`config.mk`:
```
export PLATFORM = asap7
export DESIGN_NAME = motoro3_line_pwm_gen
export DESIGN_NICKNAME = d
export VERILOG_FILES = /design/src/rtl/motoro3_line_pkg.sv /design/src/rtl/motoro3_pwm_period_cnt.sv /design/src/rtl/motoro3_line_pwm_gen.sv
export SDC_FILE = /design/constraint.sdc
export NUM_CORES = 1
export LEC_CHECK = 0
export ABC_AREA = 1
export BUFFER_PORTS_ARGS = -buffer_cell BUFx3_ASAP7_75t_R
export CAP_MARGIN = 20
export CORE_ASPECT_RATIO = 0.9
export CORE_UTILIZATION = 37
export CORNER = TC
export DETAILED_ROUTE_END_ITERATION = 7
export GPL_TIMING_DRIVEN = 0
export SLEW_MARGIN = 5
export SYNTH_ARGS = -nofsm -noshare
export SYNTH_HDL_FRONTEND = slang
export SYNTH_SLANG_ARGS = --single-unit
```
`constraint.sdc`:
```
# times in ps, capacitances in fF
create_clock -name clk -period 1027 [get_ports clk]
set_input_delay 51.35 -clock clk [delete_from_list [all_inputs] [get_ports clk]]
set_output_delay 51.35 -clock clk [all_outputs]
set_load 2 [all_outputs]
```
`src/rtl/motoro3_line_pkg.sv`:
```
// Shared types and widths for the per-phase line PWM sequencer.
// Holds the FSM state enum and the step/length/speed field widths.
package motoro3_line_pkg;

  localparam int unsigned LC_STEP_W = 4;
  localparam int unsigned LC_LEN_W  = 16;
  localparam int unsigned LC_SPD_W  = 25;

  typedef enum logic [1:0] {
    StIdle,
    StLoad,
    StRun
  } lc_state_e;

endpackage

```
`src/rtl/motoro3_pwm_period_cnt.sv`:
```
// Wrapping PWM period counter with synchronous clear, plus the high-window compare.
// MOTORO3_LINE_DEADTIME_EN blanks the first DEAD_CYC counts of every period.
module motoro3_pwm_period_cnt
  import motoro3_line_pkg::*;
#(
  parameter int unsigned DEAD_CYC = 4
) (
  input  logic                clk,
  input  logic                rst,
  input  logic                clr,
  input  logic                en,
  input  logic [LC_LEN_W-1:0] period,
  input  logic [LC_LEN_W-1:0] high_len,
  output logic                pwm_raw
);

`ifdef MOTORO3_LINE_DEADTIME_EN
  localparam bit DeadEn = 1'b1;
`else
  localparam bit DeadEn = 1'b0;
`endif

  logic [LC_LEN_W-1:0] cnt_q, cnt_d;

  // period is clamped to >= 1 upstream, so period - 1 never underflows
  always_comb begin
    cnt_d = cnt_q;
    if (clr) begin
      cnt_d = '0;
    end else if (en) begin
      cnt_d = (cnt_q >= period - LC_LEN_W'(1)) ? '0 : cnt_q + LC_LEN_W'(1);
    end
  end

  always_ff @(posedge clk) begin
    if (rst) begin
      cnt_q <= '0;
    end else begin
      cnt_q <= cnt_d;
    end
  end

  assign pwm_raw = (cnt_q < high_len) && !(DeadEn && (cnt_q < LC_LEN_W'(DEAD_CYC)));

endmodule

```
`src/rtl/motoro3_line_pwm_gen.sv`:
```
// Per-phase step sequencer and PWM line generator (IDLE -> LOAD -> RUN).
// Optional dead time via MOTORO3_LINE_DEADTIME_EN (handled in the period counter).
module motoro3_line_pwm_gen
  import motoro3_line_pkg::*;
#(
  parameter int unsigned STEP_LAST = 15,
  parameter int unsigned DEAD_CYC  = 4
) (
  input  logic                 clk,
  input  logic                 rst,
  input  logic                 m3r_enable,
  input  logic [LC_SPD_W-1:0]  m3r_stepCNT_speedSET,
  input  logic [LC_LEN_W-1:0]  plLen,
  input  logic [LC_LEN_W-1:0]  slLen,
  output logic [LC_STEP_W-1:0] lcStep,
  output logic                 lcPwmOut,
  output logic                 lcStepTick,
  output logic                 lcBusy
);

  lc_state_e            state_q, state_d;
  logic [LC_LEN_W-1:0]  pl_q, sl_q, pl_clamp, sl_clamp;
  logic [LC_SPD_W-1:0]  spd_q, spd_clamp, step_cnt_q, step_cnt_d;
  logic [LC_STEP_W-1:0] step_q, step_d;
  logic                 pwm_q, pwm_d, tick_q, tick_d;
  logic                 step_done, pwm_raw;

  always_comb begin
    pl_clamp  = (plLen == '0) ? LC_LEN_W'(1) : plLen;
    sl_clamp  = (slLen > pl_clamp) ? pl_clamp : slLen;
    spd_clamp = (m3r_stepCNT_speedSET == '0) ? LC_SPD_W'(1) : m3r_stepCNT_speedSET;
  end

  assign step_done = (state_q == StRun) && (step_cnt_q == spd_q - LC_SPD_W'(1));

  always_comb begin
    state_d    = state_q;
    step_d     = step_q;
    step_cnt_d = step_cnt_q;
    tick_d     = 1'b0;
    case (state_q)
      StIdle: begin
        if (m3r_enable) state_d = StLoad;
      end
      StLoad: begin
        state_d    = StRun;
        step_cnt_d = '0;
      end
      StRun: begin
        if (step_done) begin
          state_d = StLoad;
          step_d  = (step_q == LC_STEP_W'(STEP_LAST)) ? '0 : step_q + LC_STEP_W'(1);
          tick_d  = 1'b1;
        end else begin
          step_cnt_d = step_cnt_q + LC_SPD_W'(1);
        end
      end
      default: state_d = StIdle;
    endcase
    // Disable beats everything, including the terminal RUN cycle's advance
    if (!m3r_enable) begin
      state_d = StIdle;
      step_d  = step_q;
      tick_d  = 1'b0;
    end
  end

  // Only drive high when RUN continues, which keeps the line low during LOAD
  assign pwm_d = (state_q == StRun) && (state_d == StRun) && pwm_raw;

  always_ff @(posedge clk) begin
    if (rst) begin
      state_q    <= StIdle;
      step_q     <= '0;
      step_cnt_q <= '0;
      pwm_q      <= 1'b0;
      tick_q     <= 1'b0;
      pl_q       <= '0;
      sl_q       <= '0;
      spd_q      <= '0;
    end else begin
      state_q    <= state_d;
      step_q     <= step_d;
      step_cnt_q <= step_cnt_d;
      pwm_q      <= pwm_d;
      tick_q     <= tick_d;
      if (state_q == StLoad) begin
        pl_q  <= pl_clamp;
        sl_q  <= sl_clamp;
        spd_q <= spd_clamp;
      end
    end
  end

  motoro3_pwm_period_cnt #(
    .DEAD_CYC (DEAD_CYC)
  ) u_period_cnt (
    .clk      (clk),
    .rst      (rst),
    .clr      (state_q == StLoad),
    .en       (state_q == StRun),
    .period   (pl_q),
    .high_len (sl_q),
    .pwm_raw  (pwm_raw)
  );

  assign lcStep     = step_q;
  assign lcPwmOut   = pwm_q;
  assign lcStepTick = tick_q;
  assign lcBusy     = (state_q != StIdle);

endmodule
```
Word level (Yosys, flattened, before mapping)
Cells that the tools add are included.
W data, S select, Z words.
{"block": "classes", "add_sub_neg": 5, "magnitude_cmp": 3, "n_eq_ne": 6, "n_mux": 11, "bitwise_logic": 2, "reduce_logical": 12}
{"operator": "$mux W25", "count": 2}
{"operator": "$pmux W25 S2", "count": 1}
{"operator": "$mux W16", "count": 3}
{"operator": "$add A25 B1 Y25 const B", "count": 1}
{"operator": "$eq A25 B25 Y1", "count": 1}
{"operator": "$logic_not A25 Y1", "count": 1}
{"operator": "$sub A25 B1 Y25 const B", "count": 1}
{"operator": "$add A16 B1 Y16 const B", "count": 1}
{"operator": "$ge A16 B16 Y1", "count": 1}
{"operator": "$gt A16 B16 Y1", "count": 1}
{"operator": "$logic_not A16 Y1", "count": 1}
{"operator": "$lt A16 B16 Y1", "count": 1}
{"operator": "$sub A16 B1 Y16 const B", "count": 1}
{"operator": "$pmux W2 S3", "count": 1}
{"operator": "$add A4 B1 Y4 const B", "count": 1}
{"operator": "$eq A2 B2 Y1 const B", "count": 2}
{"operator": "$eq A4 B4 Y1 const B", "count": 1}
{"operator": "$mux W2", "count": 2}
{"operator": "$mux W4", "count": 1}
{"operator": "$reduce_bool A2 Y1", "count": 2}
{"operator": "$logic_and A1 B1 Y1", "count": 3}
{"operator": "$reduce_and A3 Y1", "count": 1}
{"operator": "$reduce_or A3 Y1", "count": 1}
{"operator": "$eq A2 B1 Y1 const B", "count": 1}
{"operator": "other kinds (6)", "count": 7}
{"block": "word_totals", "ff_bits": 106, "inputBits": 60, "output_inout_bits": 7, "wordCells": 48}

Depth between registers and ports, before layout
Gate-level depths: netlist of the first run.
{"block": "depth", "depth_word": 9, "ltp_mapped": 16, "mapped_depth_nobuf": 15}

Modules after synthesis
A second synthesis of the first run with hierarchy kept.
{"block": "unflattened", "hier_cells": 1096, "hier_area_um2": 129.062}
{"module": "motoro3_line_pwm_gen", "instances": 1, "cells_each": 825, "area_each_um2": 98.809, "seq_area_each_um2": 26.244}
{"module": "motoro3_pwm_period_cnt", "instances": 1, "cells_each": 271, "area_each_um2": 30.254, "seq_area_each_um2": 4.666}

Worst setup path before layout of the first run
OpenSTA, ideal clock, no wires.
{"block": "synth_path", "path_kind": "reg2reg", "start": "register spd_q[0]", "end": "register step_cnt_q[22]", "setup_ps": 21.5, "arrival_ps": 385.3, "t_required_ps": 1005.5, "slack_ps": 620.2, "stages_incl_launch_ff": 15, "n_path_buf": 1, "synth_period_minus_slack_ps": 406.8, "path_cell_list": "DFFHQNx1 NAND2x2 NOR2x2 NAND2x2 NOR2x2 NAND3x2 NOR2x2 NAND3x1 AOI21x1 INVx2 NOR3x1 AOI21x1 BUFx6f OAI21x1 AOI21x1"}
{"block": "synth_between", "elab_chain_len": 5}
{"element": "from (decl)", "line_no": "motoro3_line_pwm_gen.sv:23", "text": "logic [LC_SPD_W-1:0] spd_q, spd_clamp, step_cnt_q, step_cnt_d;"}
{"element": "from (signal assigned)", "line_no": "motoro3_line_pwm_gen.sv:90", "text": "spd_q <= spd_clamp;"}
{"element": "$sub A25 B1 Y25", "line_no": "motoro3_line_pwm_gen.sv:34", "text": "assign step_done = (state_q == StRun) && (step_cnt_q == spd_q - LC_SPD_W'(1));"}
{"element": "$eq A25 B25 Y1", "line_no": "motoro3_line_pwm_gen.sv:34"}
{"element": "$logic_and A1 B1 Y1", "line_no": "motoro3_line_pwm_gen.sv:34"}
{"element": "$ne A2 B2 Y1 (no source line)"}
{"element": "$reduce_and A2 Y1 (no source line)"}
{"element": "to (signal assigned)", "line_no": "motoro3_line_pwm_gen.sv:84", "text": "step_cnt_q <= step_cnt_d;"}
{"element": "to (decl)", "line_no": "motoro3_line_pwm_gen.sv:23"}
No other way between the ends.
A chain may end at the register's enable or synchronous reset.

Final worst setup path of the first run
Same ends and word-level chain as after synthesis.

==> parameters.txt, run 1 <==
Parameter                              Value

Run status
  Status    finished, final reports clean

Clock network
  Maximum level of the CTS H-tree    3
  Clock buffer count from CTS    9
  Clock transition at the registers of the reported paths    34 ps
  Number of clock sinks seen by CTS    106
  CTS-repair resized insts    0
  Clock tree from TritonCTS    built
  Clock latency reported for the late side of the worst-skew pair    70 ps
  Number of setup buffers added after CTS    0
  Buffer levels on the longest clock path    2
  Clock Root Buffer    BUFx4_ASAP7_75t_R

Critical path
  Launch point of the critical path    spd_q[0]
  CP max-delay cell    DFFHQNx1_ASAP7_75t_R
  Startpoint of the worst-slack reg-to-reg timing path    spd_q[0]
  Type of the worst setup path    flip-flop to flip-flop
  Category of cells accounting for the largest share of critical-path delay    simple AND/OR/NAND/NOR gates
  Worst path required time    1081 ps
  Arrival time at the worst endpoint    507 ps
  Worst path max stage delay    72 ps
  Largest fanout of any net on the critical path    10
  Buffers & Inverters on Critical Path    2
  Critical Path End Type    flip-flop
  Cell chain of the critical path    NAND2x2, NOR2x2, NAND2x2, NOR2x2, NAND3x2, NOR2x2, NAND3x1, AOI21x1, INVx2, NOR3x1, AOI21x1, BUFx6f, OAI21x1, AOI21x1
  CP Launch Type    flip-flop

Place
  Post-DP HPWL    2040 um
  Cell area reported after detailed placement    132 sq um
  GP Congestion    0.559
  Placement-stage worst setup slack    576 ps
  Quantity of I/O buffers inserted on ports    65

Yosys
  Ys flop type    DFFHQNx1_ASAP7_75t_R
  Top post-synthesis cells by area    DFFHQNx1_ASAP7_75t_R (25%), NOR2x1_ASAP7_75t_R (7.6%), NAND2x1_ASAP7_75t_R (7.5%)
  Mapped Avg Cell Area    0.121 sq um
  Number of cells produced by synthesis    1011
  Dominant combinational cell family by area after synthesis    simple AND/OR/NAND/NOR gates
  Xor/xnor cell area share of the yosys netlist    9.04%
  Synthesized Nets    1071
  Compound-Gate Fraction of Synth Area    23.0%
  Count of yosys warnings during synthesis    1
  Post-synth ARST share    0%
  Post-synthesis instance area    122 sq um
  Part of the Yosys area used for sequential elements    25.3%
  Proportion of netlist area held by the largest area contributor    25.3%
  Count of state elements after synthesis    106
  Cell variety after synth    40
  Post-synthesis cell type with the largest combined area    DFFHQNx1_ASAP7_75t_R
  Adder and majority cell fraction of the synthesized area    0.429%
  Simple-gate area share of the yosys netlist    34.3%

Detailed routing
  Length of routed M3 wiring    1150 um
  Total routed wire length on the M2 layer    1250 um
  DR WL/cell    2.03 um
  Number of DRC violations after detailed routing    0
  Detailed-route wire length    2560 um
  Via count normalized by instance count    6.80
  First-pass iteration count of the detailed router    3
  Final antenna-violating net count    0
  Wire length on M4    102 um
  Number of DRC markers after the initial detailed-route iteration    131
  Total number of vias    8596

Power and ir drop
  Maximum ir drop on the vdd rail    0.778 mV
  Sequential Power Share    39.9%
  Pleak    115 nW
  Overall power after layout    0.329 mW
  Switching Share    35.8%
  Switching power    0.118 mW
  Clock network fraction of design power    24.0%
  P_int    0.211 mW
  Total power density per cell area    2390 nW/um^2
  Combinational group share of total power    36.2%

Finish
  Fill cells    1654
  Fraction of final layout cells with drive strength greater than 1    27.9%
  # nets final    1194
  Area growth from synthesis to layout    12.3%
  Commonest cells after routing, fill and taps aside    INVx1_ASAP7_75t_R (153), NOR2x1_ASAP7_75t_R (106), DFFHQNx1_ASAP7_75t_R (106), NAND2x1_ASAP7_75t_R (105), BUFx2_ASAP7_75t_R (75)
  Core occupancy in the finished layout    42.3%
  Post-route design area    137 sq um
  # diodes    0
  Most common cell after layout, fill and taps aside    INVx1_ASAP7_75t_R

Floorplanning
  Number of standard-cell rows in the floorplan    63
  Die Y    19.3 um
  Die Area    408 sq um
  Core box area    325 sq um
  Die span in x    21.2 um
  # IOs    67
  Initial core utilization    37.6%

Timing
  Fin Clk Skew    6.34 ps
  Fin crit share    44.2%
  Setup TNS    0 ps
  Final count of negative-setup-slack endpoints    0
  Unrepaired setup endpoints after global routing    false
  Slew Viols, Final    0
  Highest attainable clock frequency    2200 MHz
  Worst Slack Setup Final    573 ps
  Worst Tran Pin Value    99.9 ps
  Final hold vios    0
  Slew headroom    68.8%
  Final period demand of the worst path    454 ps

GRT
  Congestion Overflow GR    0
  Largest net degree at the start of global routing    19
  Total routing usage reported by global routing    7.67%
  Global-route wire length before repair    4010 um
  Vias in the first global route    7959

Worst hold path
  Hold Startpoint    slLen[15]
  Worst hold-check path type    input port to flip-flop

Run
  Max capacitance violation total    0
[flip-flops by register name, summed over array words and instances, names as in the netlist]
| register | count |
|---|---|
| lcPwmOut | 1 |
| pl_q | 16 |
| lcStep | 4 |
| spd_q | 25 |
| step_cnt_q | 25 |
| u_period_cnt.cnt_q | 16 |
| lcStepTick | 1 |
| state_q | 2 |
| sl_q | 16 |
[repair_timing]
action | CTS | global route
endpoints found under the setup margin | 0 | 0
hold endpoints to repair | 50 | 0
hold buffers | 47 | 0
[power groups by stage]
stage / clock network [mW] / logic (mW) / registers [mW]
detailed placement: 0 / 0.116 / 0.137
global placement: 0 / 0.115 / 0.137
finish: 0.0789 / 0.119 / 0.131
CTS: 0.0800 / 0.119 / 0.131
global route: 0.0835 / 0.125 / 0.132
floorplan: 0 / 0.0984 / 0.136
[through the flow]
step | hold slack [ps] | std cells
3_3_place_gp | 54.0 | 1202
6_report | 5.50 | 1265
2_1_floorplan | 51.1 | 1011
5_1_grt | 0.336 | 1265
3_5_place_dp | 54.3 | 1202
4_1_cts | 1.02 | 1265
[routing by layer]
metal,vias up,global-route usage [%],share of wire (%)
M1,3570,-,-
M2,4702,19.8,49
M3,273,14.4,45
M4,51,1.49,4.0
M5,0,1.73,2.4
M6,0,0,0
M7,-,0,0
[final cells by class]
type	count	area, sq um	area share (%)
buffer	34	2.86	2.08
clock buffer	12	1.59	1.16
clock inverter	4	0.685	0.498
inverter	157	6.93	5.04
multi-input combinational	714	81.7	59.4
sequential	106	30.9	22.5
tap	126	3.67	2.67
timing repair buffer	112	9.11	6.63
[cells by family (layout without fill, tap and decap cells)]
family,Yosys count,count (layout)
AOI/OAI and AO/OA,236,236
xor gates and xnor gates,69,69
buffers and inverters,191,319
adders and majority gates,4,4
and+or+nand+nor,405,405
DFF,106,106
[synthesized netlist by cell type (8+ instances only)]
library cell and instances:
OAI21x1_ASAP7_75t_R 62, AND2x2_ASAP7_75t_R 37, AO21x1_ASAP7_75t_R 28, BUFx2_ASAP7_75t_R 28, DFFHQNx1_ASAP7_75t_R 106, OR4x1_ASAP7_75t_R 8
NOR3x1_ASAP7_75t_R 16, AO22x1_ASAP7_75t_R 45, XNOR2x2_ASAP7_75t_R 17, AND3x1_ASAP7_75t_R 28, AOI21x1_ASAP7_75t_R 60, NAND3x1_ASAP7_75t_R 44
OR3x1_ASAP7_75t_R 23, OAI22x1_ASAP7_75t_R 15, NAND2x1_ASAP7_75t_R 105, INVx1_ASAP7_75t_R 153, XOR2x2_ASAP7_75t_R 52, NOR2x1_ASAP7_75t_R 106
[path summary, 6_finish.rpt]
kind / endpoint / slack, ps / depth (start not counted)
max: step_cnt_q[22] / 573 / 14
min: sl_q[15] / 5 / 2
max reg2reg: step_cnt_q[22] / 573 / 14
min reg2reg: sl_q[3] / 57 / 1
Note: power is estimated with default switching activity, not from simulation.
==> run 2: changes to the inputs <==
- ABC_AREA: 1 -> 0
- clock period: 1027 -> 448 ps (I/O delays scaled with it)
==> run 2 against run 1 <==
Combinational power rose by 100%. Largest cell class unchanged. Core utilization increased by 1.5 points. Non-clock buffer count increased by 73. Die area fell by 4.8%. Register-to-register slack lost 570 ps. Via count is 12% higher. Largest power group unchanged.
==> parameters.txt, run 2 <==
Parameter                              Value

Clock network
  Clock Root Buffer    BUFx4_ASAP7_75t_R
  Number of clock sinks seen by CTS    106
  Clock transition at the registers of the reported paths    36 ps
  Clock latency reported for the late side of the worst-skew pair    72 ps
  Clock tree from TritonCTS    built
  Buffer levels on the longest clock path    2
  Clock buffer count from CTS    9
  Maximum level of the CTS H-tree    3

Power and ir drop
  Total power density per cell area    5360 nW/um^2
  Overall power after layout    0.721 mW
  Pleak    124 nW
  Maximum ir drop on the vdd rail    1.34 mV

Detailed routing
  Total routed wire length on the M2 layer    1370 um
  Detailed-route wire length    2950 um
  Total number of vias    9618
  Wire length on M4    210 um
  Number of DRC violations after detailed routing    0
  Final antenna-violating net count    0
  Length of routed M3 wiring    1310 um
  Via count normalized by instance count    7.82
  First-pass iteration count of the detailed router    4
  Number of DRC markers after the initial detailed-route iteration    190
  DR WL/cell    2.40 um

Critical path
  Depth of the worst register-to-register path    9
  Startpoint of the worst-slack reg-to-reg timing path    step_cnt_q[0]
  Worst reg2reg setup slack    8 ps
  Arrival time at the worst endpoint    498 ps
  Worst flop-to-flop path endpoint    step_cnt_q[23]
  Largest fanout of any net on the critical path    10
  Critical Path End Type    flip-flop
  Launch point of the critical path    step_cnt_q[0]
  CP Launch Type    flip-flop
  Worst path required time    506 ps
  Type of the worst setup path    flip-flop to flip-flop
  Worst setup path endpoint    step_cnt_q[23]

Yosys
  Compound-Gate Fraction of Synth Area    22.8%
  Post-synthesis cell type with the largest combined area    DFFHQNx1_ASAP7_75t_R
  Proportion of netlist area held by the largest area contributor    26.7%
  Ys flop type    DFFHQNx1_ASAP7_75t_R
  Dominant combinational cell family by area after synthesis    simple AND/OR/NAND/NOR gates
  Xor/xnor cell area share of the yosys netlist    9.01%
  Adder and majority cell fraction of the synthesized area    0.566%
  Top post-synthesis cells by area    DFFHQNx1_ASAP7_75t_R (27%), OA211x2_ASAP7_75t_R (6.6%), OR3x1_ASAP7_75t_R (5.2%)
  Synthesized Nets    1000
  Part of the Yosys area used for sequential elements    26.7%
  Count of yosys warnings during synthesis    1
  Top cell types by occurrence after synthesis    DFFHQNx1_ASAP7_75t_R (106), INVx1_ASAP7_75t_R (85), OR3x1_ASAP7_75t_R (69)
  Post-synthesis instance area    116 sq um
  Count of state elements after synthesis    106
  Post-synth ARST share    0%
  Mapped Avg Cell Area    0.123 sq um
  Simple-gate area share of the yosys netlist    33.2%
  Cell variety after synth    40
  Number of cells produced by synthesis    940
  Most common cell in the synthesized netlist    DFFHQNx1_ASAP7_75t_R

Worst hold path
  Worst hold-check path type    input port to flip-flop
  Min-Delay Path Depth    3

Place
  GP Congestion    0.600
  Placement-stage worst setup slack    -0.841 ps
  Number of cells in the design after placement    1128
  Post-DP HPWL    2270 um
  Quantity of I/O buffers inserted on ports    66

Finish
  Non-filler instance count after layout    1230
  Most common cell after layout, fill and taps aside    BUFx2_ASAP7_75t_R
  # nets final    1163
  Area used by sequential logic in the layout    30.9 sq um
  # diodes    0
  Area growth from synthesis to layout    15.9%
  Top flop regs    spd_q (25), step_cnt_q (25)
  Multi-input gate area in the final layout    76.0 sq um
  Fill cells    1563
  Fraction of final layout cells with drive strength greater than 1    41.9%
  Commonest cells after routing, fill and taps aside    BUFx2_ASAP7_75t_R (134), DFFHQNx1_ASAP7_75t_R (106), INVx1_ASAP7_75t_R (85), BUFx3_ASAP7_75t_R (78), OR3x1_ASAP7_75t_R (69)

Timing
  Final count of negative-setup-slack endpoints    0
  Slew Viols, Final    0
  Fin Clk Skew    7.60 ps
  Worst Slack Setup Final    7.90 ps
  Worst Tran Pin Value    106 ps
  Setup TNS    0 ps
  Slew headroom    66.9%
  Final period demand of the worst path    440 ps
  Highest attainable clock frequency    2270 MHz
  Final hold vios    0
  Fin crit share    98.2%
  Hold Worst Slack    3.32 ps

Floorplanning
  Number of standard-cell rows in the floorplan    61
  Die Area    388 sq um
  Die Y    18.8 um
  Initial core utilization    37.8%
  Core box area    307 sq um
  # IOs    67
  Die span in x    20.7 um

Run
  Max capacitance violation total    0

GRT
  Vias in the first global route    8482
  Global-route wire length before repair    4450 um
  Largest net degree at the start of global routing    20
  Congestion Overflow GR    0
  Total routing usage reported by global routing    9.01%

Run status
  Status    finished, final reports clean
## run 2: cell types whose count changed after synthesis, sizes merged, moves of 21 or more
cell / change
NAND3: -33
OAI21: -49
INV: -72
AO22: -39
AND3: +32
NAND2: -55
AND5: +21
XOR2: -24
AND4: +31
BUF: +33
AOI21: -38
OR3: +46
OA211: +60
NOR2: -82
## run 2: cells by family (layout without fill, tap and decap cells)
logic type,after synthesis,in the layout
xor+xnor,65,65
flops,106,106
buf+inv,152,320
fa+ha+maj,5,5
compound gates,217,217
simple gates,395,395
## run 2: routing by layer
layer	global-route usage, %	share of wire [%]
M2	24.1	47
M3	16.7	45
M4	1.38	7.1
M5	1.70	1.7
M6	0	0
M7	0	0
## run 2: repair_timing
item                                    in CTS  in global routing
cloned                                       0                  0
hold buffers                                73                  5
setup buffers                                1                  7
gates resized for setup                      0                  5
endpoints found under the setup margin       2                 30
pin swaps                                    1                  5
hold endpoints to repair                    44                  5
## run 2: how the worst min path moves through the flow
stage	startpoint	to	slack, ps
CTS	m3r_stepCNT_speedSET[7]	spd_q[7]	0.02
finish	m3r_stepCNT_speedSET[12]	spd_q[12]	3
global route	m3r_stepCNT_speedSET[0]	spd_q[0]	0.3
floorplan	m3r_enable	lcPwmOut	39
global placement	lcStep[2]	lcStep[2]	52
detailed placement	lcStep[2]	lcStep[2]	55
## run 2: per-stage QoR
step	area (sq um)	util [%]
after global routing	134	43.8
after detailed placement	125	40.8
after global placement	125	40.8
final	134	43.8
after floorplan	116	-
after CTS	133	43.4
## run 2: area by class of cell
class	instances	share of cell area [%]
buffer	67	4.01
clock buffer	10	1.01
clock inverter	6	0.933
inverter	85	2.77
multi-input combinational	682	56.6
sequential	106	23.0
tap	122	2.65
timing repair buffer	152	9.05
## run 2: critical path, cell delays in order (launching register included)
cell and delay (ps):
DFFHQNx1_ASAP7_75t_R 54, BUFx3_ASAP7_75t_R 29, OR5x1_ASAP7_75t_R 56, OR5x1_ASAP7_75t_R 62
OR3x1_ASAP7_75t_R 48, OR5x1_ASAP7_75t_R 58, OR2x2_ASAP7_75t_R 37, NOR2x1_ASAP7_75t_R 17
AND5x1_ASAP7_75t_R 43, AO21x2_ASAP7_75t_R 18
## run 2: where the power goes
part / leakage [nW] / switching (mW) / total [mW] / internal [mW]
Clock: 2.58 / 0.110 / 0.178 / 0.0678
Sequential: 23.5 / 0.0117 / 0.305 / 0.293
Combinational: 97.5 / 0.115 / 0.238 / 0.122
==> run 3: changes to the inputs <==
- CORE_MARGIN: unset -> 2
==> run 3 against run 2 <==
Register-to-register slack hardly changed. Global-route usage is 1.4 points lower. Clock skew is 0.57 ps lower. Clock-buffer cell count is 1 higher. Via count is 1.8% higher. Final cell count is 0.16% lower. Die area is 21% higher. Maximum frequency hardly changed. Worst setup slack worse by 0.16 ps. Wire length is 4.5% higher. Core utilization hardly changed. Clock power hardly changed. Largest cell class unchanged.
==> parameters.txt, run 3 (same netlist as run 2, synthesis figures left out) <==
Parameter                              Value

Critical path
  Arrival time at the worst endpoint    498 ps
  Worst path max stage delay    63 ps
  CP max-delay cell    OR5x1_ASAP7_75t_R
  Largest fanout of any net on the critical path    10
  Startpoint of the worst-slack reg-to-reg timing path    step_cnt_q[0]
  Buffers & Inverters on Critical Path    1
  Cell chain of the critical path    BUFx3, OR5x1, OR5x1, OR3x1, OR5x1, OR2x2, NOR2x1, AND5x1, AO21x2
  CP Launch Type    flip-flop
  Worst flop-to-flop path endpoint    step_cnt_q[24]
  Category of cells accounting for the largest share of critical-path delay    simple AND/OR/NAND/NOR gates
  Worst path required time    506 ps
  Type of the worst setup path    flip-flop to flip-flop
  Depth of the worst register-to-register path    9
  Critical Path End Type    flip-flop
  Worst reg2reg setup slack    8 ps
  Most prevalent standard cell on the critical path    OR5x1_ASAP7_75t_R

Worst hold path
  Worst hold-check path type    input port to flip-flop
  Min-Delay Path Depth    5
  Hold Path End    spd_q[0]
  Hold Startpoint    m3r_stepCNT_speedSET[0]

Timing
  Worst Tran Pin Value    107 ps
  Unrepaired setup endpoints after global routing    true
  Final count of negative-setup-slack endpoints    0
  Fin crit share    98.3%
  Final hold vios    0
  Final period demand of the worst path    440 ps
  Worst Slack Setup Final    7.74 ps
  Slew Viols, Final    0
  Highest attainable clock frequency    2270 MHz
  Fin Clk Skew    7.03 ps
  Hold Worst Slack    2.68 ps
  Setup TNS    0 ps
  Slew headroom    66.6%

Place
  Quantity of I/O buffers inserted on ports    66
  GP Congestion    0.593
  Number of cells in the design after placement    1128
  Post-DP HPWL    2380 um
  Placement-stage worst setup slack    -2.15 ps

Finish
  Non-filler instance count after layout    1228
  Most common cell after layout, fill and taps aside    BUFx2_ASAP7_75t_R
  Top flop regs    spd_q (25), step_cnt_q (25)
  # nets final    1161
  Commonest cells after routing, fill and taps aside    BUFx2_ASAP7_75t_R (134), DFFHQNx1_ASAP7_75t_R (106), INVx1_ASAP7_75t_R (85), BUFx3_ASAP7_75t_R (77), OR3x1_ASAP7_75t_R (69)
  Fraction of final layout cells with drive strength greater than 1    41.8%
  Area growth from synthesis to layout    15.6%
  # diodes    0

Floorplanning
  Number of standard-cell rows in the floorplan    61
  Core box area    306 sq um
  Die Area    471 sq um
  # IOs    67
  Die span in x    22.7 um
  Die Y    20.8 um
  Initial core utilization    37.9%

Detailed routing
  Number of DRC violations after detailed routing    0
  DR WL/cell    2.51 um
  Detailed-route wire length    3080 um
  Number of DRC markers after the initial detailed-route iteration    281
  Final antenna-violating net count    0
  Via count normalized by instance count    7.97
  First-pass iteration count of the detailed router    4
  Total number of vias    9788

Clock network
  Clock tree from TritonCTS    built
  Buffer levels on the longest clock path    2
  Clock Root Buffer    BUFx4_ASAP7_75t_R
  Clock latency reported for the late side of the worst-skew pair    71 ps
  Maximum level of the CTS H-tree    3
  Clock transition at the registers of the reported paths    35 ps
  Number of clock sinks seen by CTS    106
  Clock buffer count from CTS    9

Power and ir drop
  Total power density per cell area    5390 nW/um^2
  Maximum ir drop on the vdd rail    1.49 mV
  Overall power after layout    0.723 mW
  Pleak    123 nW

Run status
  Status    finished, final reports clean

GRT
  Vias in the first global route    8452
  Total routing usage reported by global routing    7.64%
  Congestion Overflow GR    0
  Global-route wire length before repair    4600 um
  Largest net degree at the start of global routing    19

Run
  Max capacitance violation total    0
## run 3: cell types whose count changed in the layout (fill, tap and decap cells not counted)
cell,before,now
BUFx10_ASAP7_75t_R,0,1
BUFx3_ASAP7_75t_R,78,77
BUFx4f_ASAP7_75t_R,2,1
CKINVDCx5p33_ASAP7_75t_R,3,2
INVx3_ASAP7_75t_R,1,2
INVx6_ASAP7_75t_R,1,0
## run 3: per-layer routing
metal	wire (um)	GRT usage, %	part of all wire (%)
M7	0	0	0
M6	0	0	0
M5	76	1.86	2.5
M4	249	1.25	8.1
M3	1380	14.0	45
M2	1380	20.1	45
## run 3: timing repair
action,4_1_cts,5_1_grt
setup endpoints to repair,2,29
setup buffers,1,6
gates resized for setup,0,3
hold buffers,77,0
endpoints found under the hold margin,47,0
pin swaps,1,6
## run 3: worst max-delay path by stage
stage | start | to | slack [ps] | cells past startpoint
3_3_place_gp | step_cnt_q[1] | step_cnt_q[24] | 0.6 | 8
2_1_floorplan | step_cnt_q[2] | step_cnt_q[23] | 30 | 9
5_1_grt | step_cnt_q[0] | step_cnt_q[24] | -0.8 | 9
3_5_place_dp | step_cnt_q[1] | step_cnt_q[24] | -2 | 8
4_1_cts | pl_q[1] | u_period_cnt.cnt_q[12] | 2 | 10
6_report | step_cnt_q[0] | step_cnt_q[24] | 8 | 9
## run 3: layout make-up
type	count	area, sq um
buffer	67	5.35
tap	122	3.56
sequential	106	30.9
fill	1581	172
multi-input combinational	682	76.0
clock buffer	11	1.56
clock inverter	5	0.889
inverter	85	3.72
timing repair buffer	150	12.0
## run 3: metrics by stage
| step | cell area [sq um] | util, % |
|---|---|---|
| 6_report | 134 | 43.8 |
| 5_1_grt | 134 | 43.8 |
| 4_1_cts | 133 | 43.6 |
| 3_5_place_dp | 125 | 40.9 |
| 3_3_place_gp | 125 | 40.9 |
| 2_1_floorplan | 116 | - |
## run 3: worst register-to-register path, stage by stage (launching register included)
cell and delay, ps:
DFFHQNx1_ASAP7_75t_R 54, BUFx3_ASAP7_75t_R 30, OR5x1_ASAP7_75t_R 57, OR5x1_ASAP7_75t_R 64
OR3x1_ASAP7_75t_R 48, OR5x1_ASAP7_75t_R 58, OR2x2_ASAP7_75t_R 37, NOR2x1_ASAP7_75t_R 18
AND5x1_ASAP7_75t_R 44, AO21x2_ASAP7_75t_R 18
## run 3: where the power goes
| group | switching, mW | total (mW) | internal [mW] | leakage (nW) |
|---|---|---|---|---|
| Clock | 0.106 | 0.180 | 0.0747 | 2.66 |
| Combinational | 0.115 | 0.237 | 0.122 | 97.1 |
| Sequential | 0.0116 | 0.305 | 0.293 | 23.5 |
